### src/rtl/hazard_ctrl_if.sv
// Bundle of hazard-detection inputs from the ID/EX/MEM stages and the pipeline
// control outputs. The pipeline side drives through master; the controller uses slave.
interface hazard_ctrl_if #(
    parameter int PC_W  = 16,
    parameter int RA_W  = 5,
    parameter int CNT_W = 32
);
  logic [RA_W-1:0]  id_rs1;
  logic [RA_W-1:0]  id_rs2;
  logic             id_use_rs1;
  logic             id_use_rs2;
  logic [RA_W-1:0]  ex_rd;
  logic             ex_is_load;
  logic             ex_reg_write;
  logic             ex_jb_taken;
  logic [PC_W-1:0]  ex_jb_target;
  logic             dmem_req;
  logic             dmem_ready;
  logic             stall;
  logic             freeze;
  logic             jb;
  logic             pc_sel;
  logic [PC_W-1:0]  pc_target;
  logic [CNT_W-1:0] stall_count;
  logic [CNT_W-1:0] flush_count;
  logic             mem_timeout;

  modport master (
    output id_rs1, id_rs2, id_use_rs1, id_use_rs2, ex_rd, ex_is_load, ex_reg_write,
           ex_jb_taken, ex_jb_target, dmem_req, dmem_ready,
    input  stall, freeze, jb, pc_sel, pc_target, stall_count, flush_count, mem_timeout
  );

  modport slave (
    input  id_rs1, id_rs2, id_use_rs1, id_use_rs2, ex_rd, ex_is_load, ex_reg_write,
           ex_jb_taken, ex_jb_target, dmem_req, dmem_ready,
    output stall, freeze, jb, pc_sel, pc_target, stall_count, flush_count, mem_timeout
  );
endinterface

### src/rtl/hazard_ctrl.sv
// Pipeline hazard controller: load-use stall, memory-wait freeze, jump/branch
// flush and redirect sequencing, plus saturating event counters and a sticky timeout.
module hazard_ctrl #(
  parameter int PC_W         = 16,
  parameter int RA_W         = 5,
  parameter int FLUSH_CYCLES = 1,
  parameter int MEM_TIMEOUT  = 64,
  parameter int CNT_W        = 32
) (
  input logic         clk,
  input logic         rst,
  hazard_ctrl_if.slave hz
);
  typedef enum logic [1:0] {RUN, FREEZE, REDIRECT} state_t;

  localparam int TC_W = $clog2(MEM_TIMEOUT) + 1;
  localparam logic [2:0]      FLUSH_EXTRA = 3'(FLUSH_CYCLES - 1);
  localparam logic [TC_W-1:0] TC_MAX      = TC_W'(MEM_TIMEOUT - 1);
  localparam logic [TC_W-1:0] TC_SET      = TC_W'(MEM_TIMEOUT - 2);

  state_t           state_reg;
  logic [2:0]       flush_left_reg;
  logic [TC_W-1:0]  tcnt_reg;
  logic             timeout_reg;
  logic [CNT_W-1:0] stall_count_reg;
  logic [CNT_W-1:0] flush_count_reg;

  logic lu, mw;
  logic stall_c, freeze_c, jb_c, pc_sel_c;

  assign mw = hz.dmem_req & ~hz.dmem_ready;
  assign lu = hz.ex_is_load & hz.ex_reg_write & (hz.ex_rd != '0) &
              ((hz.id_use_rs1 & (hz.id_rs1 == hz.ex_rd)) |
               (hz.id_use_rs2 & (hz.id_rs2 == hz.ex_rd)));

  // Mealy controls: the pipeline registers act on these in the same cycle.
  always_comb begin
    stall_c  = 1'b0;
    freeze_c = 1'b0;
    jb_c     = 1'b0;
    pc_sel_c = 1'b0;
    case (state_reg)
      REDIRECT: begin
        if (mw) freeze_c = 1'b1;
        else    jb_c     = 1'b1;
      end
      default: begin
        // FREEZE releasing into a non-waiting cycle is evaluated exactly like RUN.
        if (mw) begin
          freeze_c = 1'b1;
        end else if (hz.ex_jb_taken) begin
          jb_c     = 1'b1;
          pc_sel_c = 1'b1;
        end else if (lu) begin
          stall_c  = 1'b1;
        end
      end
    endcase
  end

  always_ff @(posedge clk) begin
    if (rst) begin
      state_reg       <= RUN;
      flush_left_reg  <= '0;
      tcnt_reg        <= '0;
      timeout_reg     <= 1'b0;
      stall_count_reg <= '0;
      flush_count_reg <= '0;
    end else begin
      case (state_reg)
        REDIRECT: begin
          // The flush countdown pauses while memory holds the pipeline.
          if (!mw) begin
            flush_left_reg <= flush_left_reg - 3'd1;
            if (flush_left_reg <= 3'd1) state_reg <= RUN;
          end
        end
        default: begin
          if (mw) begin
            state_reg <= FREEZE;
          end else if (hz.ex_jb_taken) begin
            flush_left_reg <= FLUSH_EXTRA;
            state_reg      <= (FLUSH_CYCLES > 1) ? REDIRECT : RUN;
          end else begin
            state_reg <= RUN;
          end
        end
      endcase

      if (freeze_c) begin
        if (tcnt_reg != TC_MAX) tcnt_reg <= tcnt_reg + TC_W'(1);
        if (tcnt_reg >= TC_SET) timeout_reg <= 1'b1;
      end else begin
        tcnt_reg <= '0;
      end

      if ((stall_c | freeze_c) && !(&stall_count_reg))
        stall_count_reg <= stall_count_reg + CNT_W'(1);
      if (pc_sel_c && !(&flush_count_reg))
        flush_count_reg <= flush_count_reg + CNT_W'(1);
    end
  end

  assign hz.stall       = stall_c;
  assign hz.freeze      = freeze_c;
  assign hz.jb          = jb_c;
  assign hz.pc_sel      = pc_sel_c;
  assign hz.pc_target   = pc_sel_c ? hz.ex_jb_target : '0;
  assign hz.stall_count = stall_count_reg;
  assign hz.flush_count = flush_count_reg;
  assign hz.mem_timeout = timeout_reg;
endmodule

### src/flat_wrapper.sv
// flat-port wrapper written by rule: the top's interface ports become plain ports
module hazard_ctrl_flat 
#(
  parameter int PC_W         = 16,
  parameter int RA_W         = 5,
  parameter int FLUSH_CYCLES = 1,
  parameter int MEM_TIMEOUT  = 64,
  parameter int CNT_W        = 32
)
  (clk, rst, hz_id_rs1, hz_id_rs2, hz_id_use_rs1, hz_id_use_rs2, hz_ex_rd, hz_ex_is_load, hz_ex_reg_write, hz_ex_jb_taken, hz_ex_jb_target, hz_dmem_req, hz_dmem_ready, hz_stall, hz_freeze, hz_jb, hz_pc_sel, hz_pc_target, hz_stall_count, hz_flush_count, hz_mem_timeout);
  hazard_ctrl_if #(.PC_W(PC_W), .RA_W(RA_W), .CNT_W(CNT_W)) hz_i ();
  input logic clk;
  input logic rst;
  input wire logic [$bits(hz_i.id_rs1)-1:0] hz_id_rs1;
  input wire logic [$bits(hz_i.id_rs2)-1:0] hz_id_rs2;
  input wire logic [$bits(hz_i.id_use_rs1)-1:0] hz_id_use_rs1;
  input wire logic [$bits(hz_i.id_use_rs2)-1:0] hz_id_use_rs2;
  input wire logic [$bits(hz_i.ex_rd)-1:0] hz_ex_rd;
  input wire logic [$bits(hz_i.ex_is_load)-1:0] hz_ex_is_load;
  input wire logic [$bits(hz_i.ex_reg_write)-1:0] hz_ex_reg_write;
  input wire logic [$bits(hz_i.ex_jb_taken)-1:0] hz_ex_jb_taken;
  input wire logic [$bits(hz_i.ex_jb_target)-1:0] hz_ex_jb_target;
  input wire logic [$bits(hz_i.dmem_req)-1:0] hz_dmem_req;
  input wire logic [$bits(hz_i.dmem_ready)-1:0] hz_dmem_ready;
  output wire logic [$bits(hz_i.stall)-1:0] hz_stall;
  output wire logic [$bits(hz_i.freeze)-1:0] hz_freeze;
  output wire logic [$bits(hz_i.jb)-1:0] hz_jb;
  output wire logic [$bits(hz_i.pc_sel)-1:0] hz_pc_sel;
  output wire logic [$bits(hz_i.pc_target)-1:0] hz_pc_target;
  output wire logic [$bits(hz_i.stall_count)-1:0] hz_stall_count;
  output wire logic [$bits(hz_i.flush_count)-1:0] hz_flush_count;
  output wire logic [$bits(hz_i.mem_timeout)-1:0] hz_mem_timeout;
  assign hz_i.id_rs1 = hz_id_rs1;
  assign hz_i.id_rs2 = hz_id_rs2;
  assign hz_i.id_use_rs1 = hz_id_use_rs1;
  assign hz_i.id_use_rs2 = hz_id_use_rs2;
  assign hz_i.ex_rd = hz_ex_rd;
  assign hz_i.ex_is_load = hz_ex_is_load;
  assign hz_i.ex_reg_write = hz_ex_reg_write;
  assign hz_i.ex_jb_taken = hz_ex_jb_taken;
  assign hz_i.ex_jb_target = hz_ex_jb_target;
  assign hz_i.dmem_req = hz_dmem_req;
  assign hz_i.dmem_ready = hz_dmem_ready;
  assign hz_stall = hz_i.stall;
  assign hz_freeze = hz_i.freeze;
  assign hz_jb = hz_i.jb;
  assign hz_pc_sel = hz_i.pc_sel;
  assign hz_pc_target = hz_i.pc_target;
  assign hz_stall_count = hz_i.stall_count;
  assign hz_flush_count = hz_i.flush_count;
  assign hz_mem_timeout = hz_i.mem_timeout;
  hazard_ctrl #(.PC_W(PC_W), .RA_W(RA_W), .FLUSH_CYCLES(FLUSH_CYCLES), .MEM_TIMEOUT(MEM_TIMEOUT), .CNT_W(CNT_W)) u_core (.clk(clk), .rst(rst), .hz(hz_i));
endmodule
### config.mk
export PLATFORM = asap7
export DESIGN_NAME = hazard_ctrl_flat
export DESIGN_NICKNAME = d
export VERILOG_FILES = /design/src/rtl/hazard_ctrl_if.sv /design/src/rtl/hazard_ctrl.sv /design/src/flat_wrapper.sv
export SDC_FILE = /design/constraint.sdc
export NUM_CORES = 1
export LEC_CHECK = 0
export BUFFER_PORTS_ARGS = -buffer_cell BUFx2_ASAP7_75t_R
export CAP_MARGIN = 20
export CORE_MARGIN = 1
export CORE_UTILIZATION = 23
export CORNER = TC
export DETAILED_ROUTE_END_ITERATION = 16
export GPL_TIMING_DRIVEN = 0
export HOLD_SLACK_MARGIN = 2.0
export PLACE_DENSITY = 0.55
export SYNTH_ARGS = -nofsm -noshare
export SYNTH_HDL_FRONTEND = slang
export SYNTH_SLANG_ARGS = --single-unit
export TNS_END_PERCENT = 20
### constraint.sdc
# times in ps, capacitances in fF
create_clock -name clk -period 550 [get_ports clk]
set_input_delay 27.5 -clock clk [delete_from_list [all_inputs] [get_ports clk]]
set_output_delay 27.5 -clock clk [all_outputs]
set_load 2 [all_outputs]
==> metrics.md, run 1 <==
| Metric | Value |
|---|---|
| Initial core utilization | `0.2341` |
| Busiest grt layer | `M2` |
| Routed Antenna Nets | `0` |
| Via/cell ratio | `just over 6` |
| Max_cap viols | `0` |
| Layout Nets | `630` |
| Asr flop ratio synth | `0` |
| Worst skew pair latency | `65 ps` |
| Antenna cells | `0` |
| CTS Buffer Depth | `2` |
| Slowest-stage cell, CP | `DFFHQNx1` |
| DP HPWL | `1058 microns` |
| Die footprint | `311.0 sq um` |
| Worst Path Buf+Inv | `2` |
| DRT Wirelength | `1352 microns` |
| Final period utilization | `0.7583` |
| R2R cell count | `8` |
| WL per Instance | `1.907 microns` |
| Slew headroom | `0.7438` |
| DRT iter0 DRCs | `46` |
| Setup Total Neg Slack | `0 ps` |
| Slew Viols, Final | `0` |
| # IOs | `125` |
| TritonCTS clock tree | `done` |
| Area of the multi-input gates | `30.50 sq um` |
| Post-layout minimum cycle time | `417.1 ps` |
| TritonCTS buffer count | `9` |
| Mapped cell area | `between 50 and 60 sq um` |
| Core area | `240.2 sq um` |
| Sw Ratio | `0.2574` |
| Htree depth | `3` |
| CP peak stage delay | `76 ps` |
| Worst Setup Start Kind | `flop` |
| Critical Path, Cell by Cell | `OR5x1 -> OR3x1 -> BUFx6f -> OR4x1 -> OR3x1 -> OAI21x1 -> BUFx2 -> OA211x2` |
| #FFs+latches synth | `72` |
| Tightest Pin Transition | `81.98 ps` |
| Syn Area/Cell | `0.1236 sq um` |
| CP delay by family, top | `simple AND/OR/NAND/NOR gates` |
| Sequential share of the synthesized area | `0.3734` |
| Clock transition at path regs | `25 ps` |
| Hold_buf cts | `0` |
| Max VDD drop | `1.282 mV` |
| DR pass1 iterations | `3` |
| First-pass GRT wire length | `2063 microns` |
| Largest net degree at the start of global routing | `14` |
| Hold Vio Cnt, Final | `0` |
| Clock Sinks | `72` |
| Root Driver | `BUFx4` |
| Seq pwr share | `0.515` |
| Die H | `17.63 microns` |
| Hold slack | `6.632 ps` |
| Mapped Cells | `455` |
| CP most frequent cell | `OR3x1` |
| Drt drc | `0` |
| Grt ovf | `0` |
| Layout cell share with drive strength beyond 1 | `0.4202` |
| Post-cts resize count | `0` |
| Pint | `0.2247 mW` |
| Worst hold path class | `primary input to flop` |
| Vias | `4338` |
| Routability cong. | `about 0.53` |
| Proportion of power drawn by the clock network | `0.389` |
| GR Util M4 | `0.02914` |
| Levels on crit path | `8` |
| Yosys warns | `1` |
| # rows | `57` |
| # port buffers | `124` |
| Required time of the critical path | `602 ps` |
| XOR/XNOR share of the synthesized area | `0.06276` |
| Commonest non-fill, non-tap cell in the layout | `BUFx2` |
| Compound-Gate Fraction of Synth Area | `0.1457` |
| Worst Path Class, Setup | `flop to flop` |
| GR Layer Usage M2 | `0.1204` |
| Lkg Pwr | `~66 nW` |
| Post-synth cell types | `27` |
| CP Capture Type | `flop` |
| Final core utilization | `0.2935` |
| Syn Nets | `between 400 and 500` |
| RSZ-0062 raised after global routing | `false` |
| Synth Flop Type | `DFFHQNx1` |
| Arrival @ worst endpoint | `469 ps` |
| Storage cell area | `21.00 sq um` |
| Adder-Cell Fraction of Synth Area | `0` |
| Outcome | `finished clean` |
| Comb power frac | `0.096` |
| Clk_skew | `5.179 ps` |
| Die X | `17.63 microns` |
| Post-synthesis simple-gate area fraction | `0.3340` |
| Most frequent cells in the layout | `BUFx2 (135), INVx1 (77), DFFHQNx1 (72)` |
| Largest family of logic cells by synthesized area | `simple AND/OR/NAND/NOR gates` |
| M3 Usage GRT | `0.09504` |
| Final setup viols | `0` |
| Area Growth Syn to Fin | `25.39%` |
| Switching power | `0.07792 mW` |
| Worst Hold Depth | `4` |
| Fillers | `1161` |
| Pwr dens | `4294 mW/mm^2` |
| Number of post-CTS setup repair buffers | `0` |
| Total GRT Usage | `0.05294` |
| Worst-path fanout max | `10` |
| Peak Freq | `2398 MHz` |
| Vias in the first global route | `4112` |
## cells by family after synthesis
group / Yosys count
DFF: 72
and+or+nand+nor: 202
buffers and inverters: 92
xor gates and xnor gates: 22
AOI/OAI and AO/OA: 67
## layer usage
layer,part of all wire,vias up,wire length (microns)
M1,-,1807,-
M7,0,-,0
M4,0.12,46,158
M5,0.031,0,42
M3,0.43,229,582
M2,0.42,2256,568
M6,0,0,0
## worst reg2reg max path: stages (launching register included)
cell,delay [ps]
DFFHQNx1,76
OR5x1,64
OR3x1,39
BUFx6f,23
OR4x1,44
OR3x1,44
OAI21x1,30
BUFx2,50
OA211x2,35
## worst paths after layout
path	start	endpoint	slack [ps]
max	u_core.hz.stall_count[0]$_SDFFE_PP0P_	u_core.hz.stall_count[5]$_SDFFE_PP0P_	133
min	hz_dmem_req	u_core.hz.mem_timeout$_SDFFE_PP0P_	7
max reg2reg	u_core.hz.stall_count[0]$_SDFFE_PP0P_	u_core.hz.stall_count[5]$_SDFFE_PP0P_	133
min reg2reg	u_core.hz.mem_timeout$_SDFFE_PP0P_	u_core.hz.mem_timeout$_SDFFE_PP0P_	55
## power by group through the flow
stage	combinational (mW)	sequential, mW	clock [mW]
after floorplan	0.0182	0.163	0
after global placement	0.0295	0.163	0
after detailed placement	0.0295	0.163	0
after CTS	0.0295	0.156	0.121
after global routing	0.0307	0.156	0.125
final	0.0291	0.156	0.118
## synthesized netlist by cell type (2+ instances only)
| library cell | number | area (sq um) |
|---|---|---|
| AND2x2 | 29 | 2.537 |
| AND3x1 | 35 | 3.062 |
| AND4x1 | 3 | 0.3062 |
| AND5x1 | 2 | 0.2333 |
| AO21x1 | 19 | 1.662 |
| AO31x2 | 3 | 0.6998 |
| AOI211x1 | 7 | 1.225 |
| AOI21x1 | 4 | 0.4666 |
| AOI221x1 | 2 | 0.4082 |
| BUFx2 | 11 | 0.8019 |
| BUFx6f | 3 | 0.4374 |
| DFFHQNx1 | 72 | 21.00 |
| INVx1 | 77 | 3.368 |
| NAND2x1 | 27 | 2.362 |
| NOR2x1 | 15 | 1.312 |
| NOR3x1 | 5 | 0.8019 |
| OA211x2 | 15 | 1.750 |
| OA21x2 | 7 | 0.7144 |
| OAI21x1 | 9 | 1.050 |
| OR2x2 | 18 | 1.575 |
| OR3x1 | 36 | 3.149 |
| OR4x1 | 20 | 2.041 |
| OR5x1 | 12 | 1.400 |
| XNOR2x2 | 21 | 3.368 |
## cell type report
cell class                      instances  area share
Buffer                                 15     0.01923
Multi-Input combinational cell        291      0.4327
Clock inverter                          5    0.006205
Tap cell                              114     0.04716
Timing Repair Buffer                  124      0.1282
Clock buffer                           11     0.02089
Sequential cell                        72      0.2978
Inverter                               77     0.04778
## per-stage QoR
step                setup WS (ps)  total power [mW]  std cells  area (sq um)
floorplan                   172.2            0.1807        455         56.22
global placement            129.8            0.1922        693         68.58
detailed placement          132.1            0.1922        693         68.58
CTS                         132.7            0.3062        709         70.49
global route                121.3            0.3118        709         70.49
finish                      132.9            0.3027        709         70.49
Power figures use the tool's default switching activity.
==> run 2, diff against run 1 <==
==> constraint.sdc (replaced) <==
# times in ps, capacitances in fF
create_clock -name clk -period 415 [get_ports clk]
set_input_delay 20.75 -clock clk [delete_from_list [all_inputs] [get_ports clk]]
set_output_delay 20.75 -clock clk [all_outputs]
set_load 2 [all_outputs]
==> run 2 against run 1 <==
Against the previous run: global-route usage about the same; worst hold slack improved by 2.2 ps; sequential share of layout area fell by 0.13 points; setup slack worse by 120 ps; cell area increased by 0.50%; non-clock buffer count is 4 higher.
==> metrics.md, run 2 (same netlist as run 1, synthesis figures left out) <==
| Metric | Value |
|---|---|
| # rows | `57 (unchanged)` |
| Worst-path fanout max | `10 (unchanged)` |
| Slew headroom | `0.7412 (-0.002557)` |
| Hold Path Origin | `hz_dmem_ready` |
| Arrival @ worst endpoint | `465 ps (-4 ps)` |
| Initial core utilization | `0.2341 (unchanged)` |
| Slew Viols, Final | `0 (unchanged)` |
| Largest net degree at the start of global routing | `14 (unchanged)` |
| Total GRT Usage | `0.05296 (about the same)` |
| Root Driver | `BUFx4` |
| Antenna cells | `0 (unchanged)` |
| Final Cell Area | `70.84 sq um (+0.50%)` |
| Area Growth Syn to Fin | `26.01%` |
| Worst Hold Depth | `5 (+1)` |
| Hold Vio Cnt, Final | `0 (unchanged)` |
| Final period utilization | `0.9757 (+0.2174)` |
| Pwr dens | `5684 mW/mm^2 (+32%)` |
| Peak Freq | `2470 MHz (+3.0%)` |
| R2R cell count | `9 (+1)` |
| Worst setup path start | `u_core.hz.stall_count[0]$_SDFFE_PP0P_` |
| WL per Instance | `1.892 microns (-0.78%)` |
| Hold slack | `8.783 ps (+2.150 ps)` |
| CTS Buffer Depth | `2 (unchanged)` |
| Tightest Pin Transition | `82.80 ps (+0.8182 ps)` |
| Lkg Pwr | `66.53 nW (+0.80%)` |
| # IOs | `125 (unchanged)` |
| Clk_skew | `5.724 ps (+0.5445 ps)` |
| Critical Path, Cell by Cell | `OR5x1 -> OR3x1 -> BUFx6f -> OR4x1 -> OR3x1 -> OAI21x1 -> BUFx6f -> OAI21x1 -> OA211x2` |
| # port buffers | `124 (unchanged)` |
| Drt drc | `0 (unchanged)` |
| Layout cell share with drive strength beyond 1 | `0.4257 (+0.005541)` |
| Die X | `17.63 microns (unchanged)` |
| Worst Setup Start Kind | `flop` |
| Core area | `240.2 sq um (unchanged)` |
| Cell total after placement | `693 (unchanged)` |
| Vias in the first global route | `4123 (+0.27%)` |
| Required time of the critical path | `475 ps (-127 ps)` |
| Vias | `4355 (+0.39%)` |
| CP peak stage delay | `75 ps (about the same)` |
| Htree depth | `3 (unchanged)` |
| Post-layout minimum cycle time | `404.9 ps (-12.14 ps)` |
| Setup Total Neg Slack | `0 ps (unchanged)` |
| Final core utilization | `0.2950 (+0.001457)` |
| Via/cell ratio | `6.108 (-0.17%)` |
| DR pass1 iterations | `4 (+1)` |
| DRT Wirelength | `1349 microns (-0.22%)` |
| Slowest-stage cell, CP | `DFFHQNx2` |
| Crit Reg-Reg Startpoint | `u_core.hz.stall_count[0]$_SDFFE_PP0P_` |
| Outcome | `finished clean` |
| R2r setup slk | `10 ps (-123 ps)` |
| Worst hold path class | `primary input to flop` |
| Commonest non-fill, non-tap cell in the layout | `BUFx2` |
| Worst Path Class, Setup | `flop to flop` |
| First-pass GRT wire length | `2066 microns (+0.15%)` |
| R2R Path End | `u_core.hz.stall_count[5]$_SDFFE_PP0P_` |
| Grt ovf | `0 (unchanged)` |
| TritonCTS clock tree | `done` |
| Cell Count, Final, Fillers Out | `713 (+0.56%)` |
| Endpoint, Worst Hold | `u_core.hz.mem_timeout$_SDFFE_PP0P_` |
| Most frequent cells in the layout | `BUFx2 (136), INVx1 (77), DFFHQNx1 (71)` |
| Worst skew pair latency | `66 ps (about the same)` |
| Layout Nets | `634 (+0.63%)` |
| Final setup viols | `0 (unchanged)` |
| Clock Sinks | `72 (unchanged)` |
| DP HPWL | `1058 microns (unchanged)` |
| CP Capture Type | `flop` |
| TritonCTS buffer count | `9 (unchanged)` |
| Die footprint | `311.0 sq um (unchanged)` |
| Routability cong. | `0.5328 (unchanged)` |
| Die H | `17.63 microns (unchanged)` |
| DRT iter0 DRCs | `36 (-22%)` |
| Clock transition at path regs | `25 ps (about the same)` |
| Max VDD drop | `1.703 mV (+33%)` |
| Max_cap viols | `0 (unchanged)` |
| Dpl cell area | `68.58 sq um (unchanged)` |
| Routed Antenna Nets | `0 (unchanged)` |
[run 2: cell types whose count changed in the layout (fill, tap and decap cells not counted)]
cell / change
DFFHQNx1: -1
BUFx3: +3
DFFHQNx2: +1
BUFx2: +1
[run 2: cell type report]
class	count	area (sq um)
tap	114	3.324
inverter	77	3.368
multi-input combinational	291	30.50
buffer	15	1.371
fill	1154	169.3
sequential	72	21.01
clock buffer	11	1.473
clock inverter	5	0.4374
timing repair buffer	128	9.360
[run 2: power by group]
part / switching [mW] / internal, mW
registers: 0.00150 / 0.205
logic: 0.0196 / 0.0201
clock network: 0.0828 / 0.0735
total: 0.104 / 0.299
[run 2: layer usage]
| metal | track usage | vias up | routed length (microns) |
|---|---|---|---|
| M3 | 0.09543 | 217 | 584 |
| M6 | 0 | 0 | 0 |
| M2 | 0.1208 | 2277 | 575 |
| M4 | 0.02825 | 46 | 149 |
| M1 | - | 1815 | - |
| M5 | 0.01653 | 0 | 40 |
| M7 | 0 | - | 0 |
[run 2: repair_timing]
| action | in CTS | in global routing |
|---|---|---|
| setup buffers | 0 | 2 |
| setup endpoints to repair | 6 | 10 |
| endpoints found under the hold margin | 8 | 0 |
| hold buffers | 2 | 0 |
| gates resized for setup | 1 | 1 |
| cloned | 0 | 0 |
[run 2: per-stage QoR]
stage,setup slack (ps),power [mW]
5_1_grt,-0.4575,0.4144
3_3_place_gp,-5.164,0.2547
4_1_cts,4.947,0.4062
2_1_floorplan,37.16,0.2395
6_report,10.08,0.4027
3_5_place_dp,-2.855,0.2547
[run 2: worst max-delay path, delay by kind of cell, from the launching register on]
kind / cells / cell delay [ps]
flip-flops: 1 / 75
AND/OR/NAND/NOR: 4 / 183
buffers and inverters: 2 / 60
AO/OA/AOI/OAI: 3 / 77
[run 2: worst max-delay path by stage]
stage,depth (start not counted),to
2_1_floorplan,8,u_core.hz.stall_count[13]$_SDFFE_PP0P_
3_3_place_gp,8,u_core.hz.stall_count[5]$_SDFFE_PP0P_
3_5_place_dp,8,u_core.hz.stall_count[15]$_SDFFE_PP0P_
4_1_cts,9,u_core.hz.stall_count[5]$_SDFFE_PP0P_
5_1_grt,9,u_core.hz.stall_count[5]$_SDFFE_PP0P_
6_report,9,u_core.hz.stall_count[5]$_SDFFE_PP0P_
==> run 3, diff against run 2 <==
--- a/config.mk
+++ b/config.mk
@@ -5,6 +5,7 @@
 export SDC_FILE = /design/constraint.sdc
 export NUM_CORES = 1
 export LEC_CHECK = 0
+export ABC_AREA = 1
 export BUFFER_PORTS_ARGS = -buffer_cell BUFx2_ASAP7_75t_R
 export CAP_MARGIN = 20
 export CORE_MARGIN = 1
@@ -13,7 +14,7 @@
 export DETAILED_ROUTE_END_ITERATION = 16
 export GPL_TIMING_DRIVEN = 0
 export HOLD_SLACK_MARGIN = 2.0
-export PLACE_DENSITY = 0.55
+export PLACE_DENSITY = 0.54
 export SYNTH_ARGS = -nofsm -noshare
 export SYNTH_HDL_FRONTEND = slang
 export SYNTH_SLANG_ARGS = --single-unit
==> constraint.sdc (replaced) <==
# times in ps, capacitances in fF
create_clock -name clk -period 500 [get_ports clk]
set_input_delay 25 -clock clk [delete_from_list [all_inputs] [get_ports clk]]
set_output_delay 25 -clock clk [all_outputs]
set_load 2 [all_outputs]
==> run 3 against run 2 <==
Against the previous run: wire length grew 31%; worst hold slack gained 6.4 ps; global-route usage rose by 0.15 points; sequential power shrank 16%; critical endpoint unchanged; fmax up 14%; cell area is 28% higher.
==> metrics.md, run 3 <==
| Metric | Value |
|---|---|
| TritonCTS buffer count | `9 (unchanged)` |
| Antenna cells | `0 (unchanged)` |
| # port buffers | `122 (-1.6%)` |
| Peak Freq | `2826 MHz (+14%)` |
| Worst hold path class | `primary input to flop` |
| Storage cell area | `21.00 sq um (about the same)` |
| Sequential share of the synthesized area | `0.2760 (-0.09742)` |
| Drt drc | `0 (unchanged)` |
| Required time of the critical path | `552 ps (+76 ps)` |
| DRT iter0 DRCs | `59 (+64%)` |
| Area of the multi-input gates | `48.70 sq um (+60%)` |
| DR pass1 iterations | `4 (unchanged)` |
| WL per Instance | `1.939 microns (+2.5%)` |
| Htree depth | `3 (unchanged)` |
| Commonest non-fill, non-tap cell in the layout | `BUFx2` |
| Fillers | `1546 (+34%)` |
| Endpoint, Worst Hold | `u_core.hz.flush_count[1]$_SDFFE_PP0P_` |
| Synth top area share | `0.2760 (-0.09742)` |
| Most frequent cells in the layout | `BUFx2 (140), NOR2x1 (89), INVx1 (86)` |
| Syn Nets | `681 (+38%)` |
| Final worst slack | `146.2 ps (+136.1 ps)` |
| Clock Sinks | `72 (unchanged)` |
| Grt ovf | `0 (unchanged)` |
| Root Driver | `BUFx4` |
| Tightest Pin Transition | `73.99 ps (-8.813 ps)` |
| R2r setup slk | `146 ps (+136 ps)` |
| RSZ-0062 raised after global routing | `false` |
| Total GRT Usage | `0.05448 (+0.001513)` |
| CP Capture Type | `flop` |
| Slew headroom | `0.7688 (+0.02754)` |
| Die H | `20.19 microns (+14%)` |
| CTS Buffer Depth | `2 (unchanged)` |
| Post-synth cell types | `30 (+11%)` |
| Routed Antenna Nets | `0 (unchanged)` |
| Routability cong. | `0.5530 (+3.8%)` |
| Slew Viols, Final | `0 (unchanged)` |
| Asr flop ratio synth | `0 (unchanged)` |
| Mapped Cells | `641 (+41%)` |
| Pre-CTS WS | `143.4 ps (+146.2 ps)` |
| Worst Path Class, Setup | `flop to flop` |
| Max_cap viols | `0 (unchanged)` |
| Synth area leaders | `DFFHQNx1 (28%), NOR2x1 (10%), AOI21x1 (8.7%)` |
| Max VDD drop | `0.9831 mV (-42%)` |
| Cell total after placement | `897 (+29%)` |
| DP HPWL | `1430 microns (+35%)` |
| Worst Hold Depth | `4 (-1)` |
| Die footprint | `407.4 sq um (+31%)` |
| Yosys top cell by area | `DFFHQNx1` |
| Via/cell ratio | `6.054 (-0.89%)` |
| Lkg Pwr | `78.67 nW (+18%)` |
| Cell Count, Final, Fillers Out | `914 (+28%)` |
| Syn Area/Cell | `0.1187 sq um (-4.0%)` |
| TritonCTS clock tree | `done` |
| Final setup viols | `0 (unchanged)` |
| Layout cell share with drive strength beyond 1 | `0.3321 (-0.09366)` |
| Core area | `328.2 sq um (+37%)` |
| Synth top cells by count | `NOR2x1 (89), INVx1 (86), DFFHQNx1 (72), NAND2x1 (69), AOI21x1 (57)` |
| Vias in the first global route | `5411 (+31%)` |
| Area Growth Syn to Fin | `18.98%` |
| Vias | `5533 (+27%)` |
| Clock transition at path regs | `27 ps (+2 ps)` |
| Setup Total Neg Slack | `0 ps (unchanged)` |
| Outcome | `finished clean` |
| Hold Vio Cnt, Final | `0 (unchanged)` |
| # IOs | `125 (unchanged)` |
| Count leader, synth | `NOR2x1` |
| Mapped cell area | `76.06 sq um (+35%)` |
| Worst Setup Start Kind | `flop` |
| Worst-path fanout max | `10 (unchanged)` |
| # rows | `67 (+18%)` |
| Clk_skew | `5.122 ps (-0.6023 ps)` |
| Worst setup path start | `u_core.hz.stall_count[0]$_SDFFE_PP0P_` |
| Yosys warns | `1 (unchanged)` |
| Die X | `20.19 microns (+14%)` |
| Pwr dens | `3692 mW/mm^2 (-35%)` |
| #FFs+latches synth | `72 (unchanged)` |
| PnR Total Power | `0.3341 mW (-17%)` |
| Crit Reg-Reg Startpoint | `u_core.hz.stall_count[0]$_SDFFE_PP0P_` |
| Largest net degree at the start of global routing | `13 (-1)` |
| Synth Flop Type | `DFFHQNx1` |
| Post-layout minimum cycle time | `353.8 ps (-51.08 ps)` |
| DRT Wirelength | `1772 microns (+31%)` |
| Layout Nets | `815 (+29%)` |
| R2R Path End | `u_core.hz.stall_count[5]$_SDFFE_PP0P_` |
| Arrival @ worst endpoint | `405 ps (-60 ps)` |
| Hold Path Origin | `rst` |
| First-pass GRT wire length | `2801 microns (+36%)` |
| R2R cell count | `9 (unchanged)` |
| Worst skew pair latency | `66 ps (about the same)` |
| Final period utilization | `0.7077 (-0.2680)` |
| Initial core utilization | `0.2317 (-0.002335)` |
-- run 3: worst max-delay path, cell delays in order (launching register included) --
cell      delay [ps]
DFFHQNx1          75
NOR2x2            31
NAND2x2           28
NOR3x1            27
NAND3x1           40
NOR3x2            42
NOR2x2            34
BUFx6f            32
NAND2x1           13
AOI21x1           12
-- run 3: stage by stage --
step	area [sq um]	hold WS (ps)	utilization
detailed placement	88.87	52.13	0.2707
floorplan	76.06	50.20	-
finish	90.50	15.13	0.2757
CTS	90.50	14.26	0.2757
global route	90.50	14.42	0.2757
global placement	88.87	51.70	0.2707
-- run 3: cells by family (layout without fill, tap and decap cells) --
kind of cell,count (synthesis),after routing,synth area share
buf+inv,115,254,0.08376
simple gates,283,283,0.3606
compound gates,130,130,0.1928
flops,72,72,0.2760
xor+xnor,41,41,0.08683
-- run 3: worst max path at each step --
stage | slack [ps] | end | depth (start not counted)
finish | 146 | u_core.hz.stall_count[5]$_SDFFE_PP0P_ | 9
global placement | 146 | u_core.hz.stall_count[28]$_SDFFE_PP0P_ | 9
CTS | 144 | u_core.hz.stall_count[5]$_SDFFE_PP0P_ | 9
detailed placement | 143 | u_core.hz.stall_count[27]$_SDFFE_PP0P_ | 9
floorplan | 180 | u_core.hz.stall_count[1]$_SDFFE_PP0P_ | 9
global route | 128 | u_core.hz.stall_count[3]$_SDFFE_PP0P_ | 9
-- run 3: layout make-up --
type | instances | area share
clock inverter | 5 | 0.004028
buffer | 23 | 0.02481
inverter | 92 | 0.04559
timing repair buffer | 123 | 0.09908
multi-input combinational | 454 | 0.5381
clock buffer | 11 | 0.01321
tap | 134 | 0.04318
sequential | 72 | 0.2320
-- run 3: report_power, final --
group	internal (mW)	switching, mW	total [mW]
sequential	0.171	0.00175	0.173
clock	0.0467	0.0660	0.113
combinational	0.0213	0.0269	0.0483
total	0.239	0.0946	0.334
-- run 3: layer usage --
metal,up-vias,global-route usage,wire (microns)
M1,2303,-,-
M2,2940,0.1257,760
M3,225,0.1006,796
M4,65,0.02275,158
M5,0,0.01796,57
M6,0,0,0
M7,-,0,0
-- run 3: timing repair --
action                    CTS  global route
setup buffers               0             0
resized for setup           0             0
hold buffers                1             0
hold endpoints to repair    3             0
